## config.mk

```make
export PLATFORM = asap7
export DESIGN_NAME = io_mmio_responder
export DESIGN_NICKNAME = d
export VERILOG_FILES = /design/src/rtl/io_mmio_responder.sv
export SDC_FILE = /design/constraint.sdc
export NUM_CORES = 1
export LEC_CHECK = 0
export BUFFER_PORTS_ARGS = -buffer_cell BUFx2_ASAP7_75t_R
export CORE_ASPECT_RATIO = 0.7
export CORE_MARGIN = 1
export CORE_UTILIZATION = 52
export CORNER = BC
export CTS_BUF_LIST = BUFx4_ASAP7_75t_R BUFx8_ASAP7_75t_R BUFx16f_ASAP7_75t_R
export CTS_CLUSTER_SIZE = 10
export DETAILED_ROUTE_END_ITERATION = 12
export GPL_TIMING_DRIVEN = 1
export PLACE_DENSITY = 0.78
export SYNTH_ARGS = -nofsm -noshare
export SYNTH_HDL_FRONTEND = slang
export SYNTH_SLANG_ARGS = --single-unit
```

## constraint.sdc

```tcl
# times in ps, capacitances in fF
create_clock -name clk -period 220 [get_ports clk]
set_input_delay 11 -clock clk [delete_from_list [all_inputs] [get_ports clk]]
set_output_delay 11 -clock clk [all_outputs]
set_load 0.5 [all_outputs]
```

## src/rtl/io_mmio_responder.sv

```systemverilog
// io_mmio_responder: MMIO block on the core data port.
// UART TX holding reg, RX FIFO, cycle/instret counters.
module io_mmio_responder #(
  parameter int         RX_DEPTH  = 4,
  parameter logic [3:0] IO_REGION = 4'h8
) (
  input  logic        clk,
  input  logic        rst_n,
  input  logic [31:0] addr,
  input  logic [31:0] wdata,
  input  logic [3:0]  wea,
  input  logic        re,
  input  logic        instr_valid,
  output logic [31:0] dout,
  output logic [7:0]  uart_tx_data,
  output logic        uart_tx_valid,
  input  logic        uart_tx_ready,
  input  logic [7:0]  uart_rx_data,
  input  logic        uart_rx_valid,
  output logic        uart_rx_ready
);

  localparam int PW = $clog2(RX_DEPTH);
  localparam int CW = PW + 1;

  typedef enum logic {
    S_IDLE,
    S_SEND
  } tx_state_t;

  tx_state_t r_state;
  tx_state_t w_next;
  logic      w_tx_load;

  logic [31:0] r_dout;
  logic [7:0]  r_tx_data;
  logic [31:0] r_cyc;
  logic [31:0] r_ins;

  logic [7:0]    r_mem [RX_DEPTH];
  logic [PW-1:0] r_rd_ptr;
  logic [PW-1:0] r_wr_ptr;
  logic [CW-1:0] r_count;

  logic        w_sel;
  logic        w_store;
  logic        w_load;
  logic [7:0]  w_off;
  logic        w_full;
  logic        w_empty;
  logic        w_push;
  logic        w_pop;
  logic        w_clr;
  logic [31:0] w_rdata;
  logic [7:0]  w_head;

  // Upper address/data bits are not decoded by this block.
  logic w_unused;
  assign w_unused = ^{addr[27:8], wdata[31:8]};

  assign w_sel   = (addr[31:28] == IO_REGION);
  assign w_store = w_sel && (wea != 4'b0);
  assign w_load  = w_sel && re && (wea == 4'b0);
  assign w_off   = addr[7:0];

  assign w_full  = (r_count == CW'(RX_DEPTH));
  assign w_empty = (r_count == '0);
  assign w_push  = uart_rx_valid && !w_full;
  assign w_pop   = w_load && (w_off == 8'h04) && !w_empty;
  assign w_clr   = w_store && (w_off == 8'h18);
  assign w_head  = w_empty ? 8'h00 : r_mem[r_rd_ptr];

  assign uart_tx_valid = (r_state == S_SEND);
  assign uart_tx_data  = r_tx_data;
  assign uart_rx_ready = !w_full;
  assign dout          = r_dout;

  // Read mux: pre-update register state for this cycle's load.
  always_comb begin
    w_rdata = '0;
    case (w_off)
      8'h00:   w_rdata = {30'b0, !w_empty, r_state == S_IDLE};
      8'h04:   w_rdata = {24'b0, w_head};
      8'h10:   w_rdata = r_cyc;
      8'h14:   w_rdata = r_ins;
      default: w_rdata = '0;
    endcase
  end

  // TX next-state: accept a store only while idle.
  always_comb begin
    w_next    = r_state;
    w_tx_load = 1'b0;
    unique case (r_state)
      S_IDLE: begin
        if (w_store && (w_off == 8'h08)) begin
          w_next    = S_SEND;
          w_tx_load = 1'b1;
        end
      end
      S_SEND: begin
        if (uart_tx_ready) w_next = S_IDLE;
      end
      default: w_next = S_IDLE;
    endcase
  end

  // TX state and latched byte.
  always_ff @(posedge clk or negedge rst_n) begin
    if (!rst_n) begin
      r_state   <= S_IDLE;
      r_tx_data <= '0;
    end else begin
      r_state <= w_next;
      if (w_tx_load) r_tx_data <= wdata[7:0];
    end
  end

  // Registered read data; zero when not a load.
  always_ff @(posedge clk or negedge rst_n) begin
    if (!rst_n) r_dout <= '0;
    else        r_dout <= w_load ? w_rdata : '0;
  end

  // Counters; clear has priority over increment.
  always_ff @(posedge clk or negedge rst_n) begin
    if (!rst_n) begin
      r_cyc <= '0;
      r_ins <= '0;
    end else if (w_clr) begin
      r_cyc <= '0;
      r_ins <= '0;
    end else begin
      r_cyc <= r_cyc + 32'd1;
      r_ins <= r_ins + 32'(instr_valid);
    end
  end

  // FIFO storage needs no reset; validity is tracked by count.
  always_ff @(posedge clk) begin
    if (w_push) r_mem[r_wr_ptr] <= uart_rx_data;
  end

  // FIFO pointers and occupancy.
  always_ff @(posedge clk or negedge rst_n) begin
    if (!rst_n) begin
      r_rd_ptr <= '0;
      r_wr_ptr <= '0;
      r_count  <= '0;
    end else begin
      if (w_push) r_wr_ptr <= r_wr_ptr + 1'b1;
      if (w_pop)  r_rd_ptr <= r_rd_ptr + 1'b1;
      if (w_push && !w_pop)      r_count <= r_count + 1'b1;
      else if (w_pop && !w_push) r_count <= r_count - 1'b1;
    end
  end

endmodule
```

==> results.ini, run 1 <==
[global_routing]
grt-busiest-layer=M2
gr-total-overflow=0
grt_pass1_vias=7161
track_usage=0.102
grt_use_m3=0.200
grt_max_degree=58
grt_pass1_wl_um=3490
use_m2=0.254
grt_use_m4=0.0229

[setup_path]
cp.arrival_ps=277
cp_max_fo=9
worstRegToRegCells=6
worstReg2RegStart=r_ins[1]$_DFF_PN0_
required_ps=281
r2r_end=r_ins[17]$_DFF_PN0_
r2r_slack_ps=4
start_kind=register
end_kind=register
crit_type=reg -> reg

[floorplan]
io_pins=124
die_area_um2=263
core.rowCount=43
core_um2=196
fp.dieH_um=13.9
chipWidth_um=19.0
initial_utilization=0.533

[routing]
drtIter0Drc=238
viasPerCell=6.76
wl_m4_um=263
drt_pass1_iterations=4
dr_total_vias=7920
drc=0
drt_wl_total_um=2140
post_drt_wl_per_cell_um=1.83
m3_length_um=1030
antenna_left=0
wl_m2_um=802

[clocking]
cts_resized=0
cts_tree=done
cts.reportedPaths.clkPinSlew_ps=11
clockBufferDepth=2
cts_setup_buffers=0
cts.sinks=144
insertion_delay_ps=79
cts_root_buffer=BUFx4
htreeDepth=4
cts_made_buffers=17

[pwr]
power.density_mw_per_mm2=25600
p_sw_mw=1.04
power_frac_clock=0.383
ir_drop_v=0.0147
power_frac_comb=0.264
total_power_mw=3.54
switching_share=0.294
leakagePower_nw=80.5
internal_power_mw=2.50
pwr-share-seq=0.353

[synthesis]
yosysWarnings=1
synthesis.area_um2=105
ys_seq_area_frac=0.495
async_reset_ff_frac=0.778
ys_seq_elements=144
ys_top_cells_by_count=112 x DFFASRHQNx1, 73 x INVx1, 49 x NAND2x1
synth_cell_types=33
postSynthCellCount=702
synthTopCellsByArea=DFFASRHQNx1 41%, DFFHQNx1 8.9%, OAI22x1 4.3%
synth_area_leader_cell=DFFASRHQNx1
synth.most_common_cell=DFFASRHQNx1
synth_top_area_frac=0.406
synth_area_per_cell_um2=0.149
synth_ff_type=DFFASRHQNx1

[min_path]
holdPathEnd=uart_tx_data[7]$_DFFE_PN0P_
hold_depth=5
min-delay-start=addr[3]
hold_class=in -> reg

[place]
gp_congestion=0.543
pre_cts_ws_ps=13.2
place_area_um2=121
hpwl_um=1370
port_buffers=79

[timing]
rsz0062_at_grt=no
clock_skew_ps=6.08
whs_ps=3.74
period_share=0.980
fin_crit_ps=216
fmax_ghz=4.64
fin_setup_tns_ps=0
maxSlewViolCount=0
setup_slack_ps=4.35
hold_viol_final=0
finalSetupViolCount=0
slew_headroom=0.680
tightest_slew_ps=102

[final_layout]
final_area_um2=138
syn_to_final_growth_pct=32.2
drive_gt1_frac=0.437
n_antenna_cell=0
num-nets-final=1154

[run]
cap_violations=0

[run_status]
status=finished clean

cell families after synthesis:
kind of cell | synth area share
simple gates | 0.229
compound gates | 0.167
flops | 0.495
buf+inv | 0.0648
xor+xnor | 0.0429
other cells | 0.000418
power by group through the flow:
stage,Combinational (mW),Sequential [mW],Clock [mW]
2_1_floorplan,0.609,1.31,0
3_3_place_gp,0.831,1.26,0
3_5_place_dp,0.842,1.26,0
4_1_cts,0.924,1.25,1.36
5_1_grt,0.979,1.26,1.40
6_report,0.934,1.25,1.35
timing repair:
item	CTS	global route
endpoints found under the hold margin	186	0
hold buffers	130	0
endpoints found under the setup margin	0	0
how the worst max path moves through the flow:
stage | startpoint | end | slack (ps)
floorplan | r_ins[2]$_DFF_PN0_ | r_ins[11]$_DFF_PN0_ | 1
global placement | r_ins[1]$_DFF_PN0_ | r_ins[17]$_DFF_PN0_ | 14
detailed placement | r_ins[8]$_DFF_PN0_ | r_ins[22]$_DFF_PN0_ | 13
CTS | r_ins[1]$_DFF_PN0_ | r_ins[17]$_DFF_PN0_ | 6
global route | r_ins[1]$_DFF_PN0_ | r_ins[17]$_DFF_PN0_ | 2
finish | r_ins[1]$_DFF_PN0_ | r_ins[17]$_DFF_PN0_ | 4
stage by stage:
stage	std cells	utilization
6_report	1171	0.704
5_1_grt	1171	0.704
4_1_cts	1171	0.704
3_5_place_dp	1009	0.618
3_3_place_gp	1009	0.618
2_1_floorplan	813	-
placed cells by master (no fill, tap or decap), drive strengths merged, types with 8 or more instances in the layout:
cell,instances
OR2,13
AND3,36
XNOR2,8
OR5,12
OA211,23
OR4,25
AOI21,8
OAI22,31
BUF,306
TIEHI,112
OR3,35
XOR2,20
OAI21,23
DFFASRHQN,112
AND2,49
DFFHQN,32
INV,83
OA21,39
AO21,27
NAND2,49
NOR2,32
per-layer routing:
layer | part of all wire | vias up
M7 | 0 | -
M5 | 0.022 | 0
M4 | 0.12 | 58
M1 | - | 3002
M3 | 0.48 | 556
M6 | 0 | 0
M2 | 0.37 | 4304
critical path, stage by stage, from the launching register on:
cell         delay, ps
DFFASRHQNx1         44
OR3x1               25
OR4x1               31
BUFx3               22
OR5x1               35
XOR2x2              26
AND2x2              14
layout make-up:
class	count	area (um2)
fill	915	58.0
sequential	144	51.8
multi-input combinational	439	46.0
timing repair buffer	285	22.4
clock buffer	21	6.37
tie	112	4.90
inverter	73	3.19
tap	86	2.51
clock inverter	11	1.09
registers in the layout, summed over array words and instances, names as in the netlist:
| register | flops |
|---|---|
| r_ins | 32 |
| r_mem | 32 |
| dout | 32 |
| uart_tx_data | 8 |
| r_count | 3 |
| r_rd_ptr | 2 |
| uart_tx_valid | 1 |
| r_wr_ptr | 2 |
| r_cyc | 32 |
No activity file was read; power rests on OpenSTA's default activity.
==> run 2: changes to the inputs <==
--- a/config.mk
+++ b/config.mk
@@ -8,13 +8,13 @@
 export BUFFER_PORTS_ARGS = -buffer_cell BUFx2_ASAP7_75t_R
 export CORE_ASPECT_RATIO = 0.7
 export CORE_MARGIN = 1
-export CORE_UTILIZATION = 52
+export CORE_UTILIZATION = 55
 export CORNER = BC
 export CTS_BUF_LIST = BUFx4_ASAP7_75t_R BUFx8_ASAP7_75t_R BUFx16f_ASAP7_75t_R
 export CTS_CLUSTER_SIZE = 10
 export DETAILED_ROUTE_END_ITERATION = 12
 export GPL_TIMING_DRIVEN = 1
-export PLACE_DENSITY = 0.78
+export PLACE_DENSITY = 0.79
 export SYNTH_ARGS = -nofsm -noshare
 export SYNTH_HDL_FRONTEND = slang
 export SYNTH_SLANG_ARGS = --single-unit
==> constraint.sdc (replaced) <==
# times in ps, capacitances in fF
create_clock -name clk -period 270 [get_ports clk]
set_input_delay 13.5 -clock clk [delete_from_list [all_inputs] [get_ports clk]]
set_output_delay 13.5 -clock clk [all_outputs]
set_load 0.5 [all_outputs]
==> results.ini, run 2 (synthesis results as in run 1) <==
[run_status]
status=finished clean

[final_layout]
layout_common_cells=203 x BUFx2, 112 x DFFASRHQNx1, 112 x TIEHIx1, 73 x INVx1, 49 x NAND2x1
final_common_cell=BUFx2
n_antenna_cell=0
num-nets-final=1084
syn_to_final_growth_pct=27.0
n_fill_cell=833
drive_gt1_frac=0.398
final_area_um2=133

[timing]
hold_viol_final=0
rsz0062_at_grt=no
whs_ps=4.22
period_share=0.879
fin_setup_tns_ps=0
tightest_slew_ps=124
fmax_ghz=4.21
maxSlewViolCount=0
clock_skew_ps=6.76
setup_slack_ps=32.7
fin_crit_ps=237
finalSetupViolCount=0
slew_headroom=0.613

[floorplan]
core_um2=186
core.rowCount=42
io_pins=124
chipWidth_um=18.5
fp.dieH_um=13.5
die_area_um2=250
initial_utilization=0.562

[place]
pre_cts_ws_ps=39.4
gp_congestion=0.562
port_buffers=79
place_area_um2=115
hpwl_um=1280

[routing]
wl_m4_um=220
dr_total_vias=7650
drtIter0Drc=277
m3_length_um=1050
wl_m2_um=741
antenna_left=0
viasPerCell=6.96
post_drt_wl_per_cell_um=1.90
drc=0
drt_pass1_iterations=4
drt_wl_total_um=2080

[clocking]
insertion_delay_ps=80
cts.sinks=144
cts_tree=done
cts.reportedPaths.clkPinSlew_ps=11
htreeDepth=4
cts_root_buffer=BUFx4
clockBufferDepth=2
cts_made_buffers=17

[pwr]
switching_share=0.304
pwr-share-seq=0.375
power_frac_clock=0.407
internal_power_mw=2.00
total_power_mw=2.87
power.density_mw_per_mm2=21600
power_frac_comb=0.218
leakagePower_nw=73.0
ir_drop_v=0.0168
p_sw_mw=0.873

[min_path]
hold_class=in -> reg

[setup_path]
start_kind=register
required_ps=333
cp_max_fo=13
end_kind=register
crit_type=reg -> reg
cp.arrival_ps=300

[global_routing]
gr-total-overflow=0
grt_pass1_wl_um=3340
grt_max_degree=78
grt_pass1_vias=7068
track_usage=0.103

[run]
cap_violations=0

==> run 2: changes by cell type in the layout (fill, tap and decap cells not counted), sizes merged <==
cell and delta:
BUF -70, INV -2, CKINVDC +2
==> run 2: per-stage QoR <==
stage	util	std cells
after floorplan	-	813
after global placement	0.619	942
after detailed placement	0.619	942
after CTS	0.713	1098
after global routing	0.714	1099
final	0.714	1099
==> run 2: timing repair <==
item,in CTS,in global routing
hold buffers,124,1
setup buffers,0,0
setup endpoints to repair,0,0
endpoints found under the hold margin,174,3
==> run 2: final timing paths <==
kind                                       startpoint                endpoint  slack [ps]  cells after the start
worst max-delay path               r_ins[9]$_DFF_PN0_     r_ins[22]$_DFF_PN0_          33                      6
worst max register to register     r_ins[9]$_DFF_PN0_     r_ins[22]$_DFF_PN0_          33                      6
max in group asynchronous                       rst_n      r_ins[9]$_DFF_PN0_         185                      8
min in group asynchronous                       rst_n     r_cyc[16]$_DFF_PN0_           8                      7
worst min register to register  r_mem[3][6]$_DFFE_PP_   r_mem[3][6]$_DFFE_PP_          45                      2
worst min-delay path                    uart_rx_valid  r_count[0]$_DFFE_PN0P_           4                      6
==> run 2: worst max-delay path, cell delays in order, from the launching register on <==
cell and delay [ps]:
DFFASRHQNx1 56, OR4x1 41, OR4x1 41, NOR3x1 13
BUFx3 27, XNOR2x2 25, AND2x2 14
==> run 2: per-layer routing <==
metal	vias to the layer above	track usage
M3	529	0.210
M2	4179	0.236
M5	2	0.0307
M6	2	0
M7	-	0
M4	76	0.0273
M1	2862	-
==> run 2: power groups by stage <==
| stage | registers [mW] | logic [mW] | clock network [mW] |
|---|---|---|---|
| after floorplan | 1.06 | 0.496 | 0 |
| after global placement | 1.08 | 0.533 | 0 |
| after detailed placement | 1.09 | 0.545 | 0 |
| after CTS | 1.07 | 0.617 | 1.18 |
| after global routing | 1.08 | 0.652 | 1.21 |
| final | 1.07 | 0.626 | 1.17 |
==> run 2: layout make-up <==
class | instances | area [um2] | area share
tap | 84 | 2.45 | 0.0184
sequential | 144 | 51.8 | 0.390
inverter | 73 | 3.19 | 0.0240
clock buffer | 21 | 6.52 | 0.0491
tie | 112 | 4.90 | 0.0369
timing repair buffer | 215 | 16.2 | 0.122
multi-input combinational | 439 | 46.0 | 0.346
clock inverter | 11 | 1.84 | 0.0138
==> run 3: changes to the inputs <==
--- a/config.mk
+++ b/config.mk
@@ -6,7 +6,7 @@
 export NUM_CORES = 1
 export LEC_CHECK = 0
 export BUFFER_PORTS_ARGS = -buffer_cell BUFx2_ASAP7_75t_R
-export CORE_ASPECT_RATIO = 0.7
+export CORE_ASPECT_RATIO = 1.5
 export CORE_MARGIN = 1
 export CORE_UTILIZATION = 55
 export CORNER = BC
==> results.ini, run 3 (synthesis results as in run 1) <==
[run_status]
status=finished clean

[setup_path]
r2r_slack_ps=38
crit_path_top_delay_cell=DFFASRHQNx1
required_ps=332
r2r_end=r_cyc[15]$_DFF_PN0_
end_kind=register
start_kind=register
cp_max_fo=7
worstReg2RegStart=r_cyc[1]$_DFF_PN0_
worstRegToRegCells=5
cp_cell_sequence=OR4x2 -> OR4x1 -> OR3x1 -> XOR2x2 -> AND2x4
crit_type=reg -> reg
max_stage_delay_ps=55
cp.arrival_ps=294

[global_routing]
gr-total-overflow=0
track_usage=0.0991
grt_pass1_wl_um=3260
grt_max_degree=74
grt_pass1_vias=7159

[min_path]
hold_class=in -> reg
holdPathEnd=r_count[2]$_DFFE_PN0P_
min-delay-start=re
hold_depth=6

[place]
port_buffers=79
hpwl_um=1240
gp_congestion=0.550
pre_cts_ws_ps=43.5
placed_cells=986

[routing]
drc=0
highest_layer=M5
post_drt_wl_per_cell_um=1.71
wl_m2_um=595
drt_pass1_iterations=4
dr_total_vias=7382
drt_wl_total_um=1950
drtIter0Drc=150
viasPerCell=6.48
m3_length_um=1140
antenna_left=0
wl_m4_um=150

[final_layout]
num-nets-final=1085
stdcell_count=1140
syn_to_final_growth_pct=26.6
seqCellArea_um2=51.8
multi_input_area_um2=46.0
layout_common_cells=201 x BUFx2, 112 x DFFASRHQNx1, 112 x TIEHIx1, 73 x INVx1, 49 x NAND2x1
final_common_cell=BUFx2
n_antenna_cell=0
drive_gt1_frac=0.399
n_fill_cell=918

[clocking]
ctsHoldBuffers=121
cts_resized=0
cts.reportedPaths.clkPinSlew_ps=11
cts_tree=done
clockBufferDepth=2
cts.sinks=144
cts_setup_buffers=0
htreeDepth=4
cts_made_buffers=17
insertion_delay_ps=79
cts_root_buffer=BUFx4

[pwr]
power.density_mw_per_mm2=20400
total_power_mw=2.70
ir_drop_v=0.0113
leakagePower_nw=71.7

[floorplan]
chipWidth_um=13.3
core_um2=188
core.rowCount=62
fp.dieH_um=18.9
io_pins=124
initial_utilization=0.556
die_area_um2=250

[run]
cap_violations=0

[timing]
setup_slack_ps=37.9
fin_setup_tns_ps=0
hold_viol_final=0
maxSlewViolCount=0
tightest_slew_ps=116
fmax_ghz=4.31
slew_headroom=0.636
rsz0062_at_grt=no
finalSetupViolCount=0
clock_skew_ps=5.82
period_share=0.860
fin_crit_ps=232

## run 3: changes by cell type in the layout (fill, tap and decap cells not counted)
| cell | delta |
|---|---|
| INVx2 | +5 |
| BUFx16f | -4 |
| BUFx3 | +4 |
| INVx6 | -4 |
| INVx3 | +3 |
| INVx4 | +3 |
| BUFx2 | -2 |
| CKINVDCx5p33 | -2 |
| INVx5 | -2 |
## run 3: per-layer routing
| metal | vias to the layer above | global-route usage |
|---|---|---|
| M1 | 2864 | - |
| M7 | - | 0 |
| M2 | 4104 | 0.186 |
| M5 | 0 | 0.0275 |
| M3 | 352 | 0.234 |
| M6 | 0 | 0 |
| M4 | 62 | 0.0315 |
## run 3: stage by stage
stage	hold slack (ps)	utilization	cell area, um2
after global routing	0.297	0.704	132
after detailed placement	17.9	0.621	117
after floorplan	-3.40	-	109
after global placement	18.2	0.621	117
final	0.804	0.704	132
after CTS	0.322	0.704	132
## run 3: area by class of cell
cell class,count,share of cell area
Clock buffer,18,0.0409
Clock inverter,14,0.00980
Inverter,73,0.0241
Multi-Input combinational cell,439,0.347
Sequential cell,144,0.391
Tap cell,124,0.0273
Tie cell,112,0.0370
Timing Repair Buffer,216,0.122
## run 3: worst max path at each step
| stage | depth (start not counted) | startpoint | to |
|---|---|---|---|
| after floorplan | 6 | r_ins[2]$_DFF_PN0_ | r_ins[11]$_DFF_PN0_ |
| after global placement | 5 | r_cyc[1]$_DFF_PN0_ | r_cyc[15]$_DFF_PN0_ |
| after CTS | 5 | r_cyc[1]$_DFF_PN0_ | r_cyc[15]$_DFF_PN0_ |
| after global routing | 5 | r_cyc[1]$_DFF_PN0_ | r_cyc[15]$_DFF_PN0_ |
| after detailed placement | 5 | r_cyc[1]$_DFF_PN0_ | r_cyc[15]$_DFF_PN0_ |
| final | 5 | r_cyc[1]$_DFF_PN0_ | r_cyc[15]$_DFF_PN0_ |
## run 3: where the power goes
part           total (mW)  switching [mW]  internal (mW)
logic               0.640           0.274          0.367
registers            1.06           0.170          0.891
clock network        1.00           0.379          0.621
## run 3: worst max-delay path: cells and delay by family, from the launching register on
family / cells / cell delay, ps
AND/OR/NAND/NOR: 4 / 131
XOR/XNOR: 1 / 28
flip-flops: 1 / 55
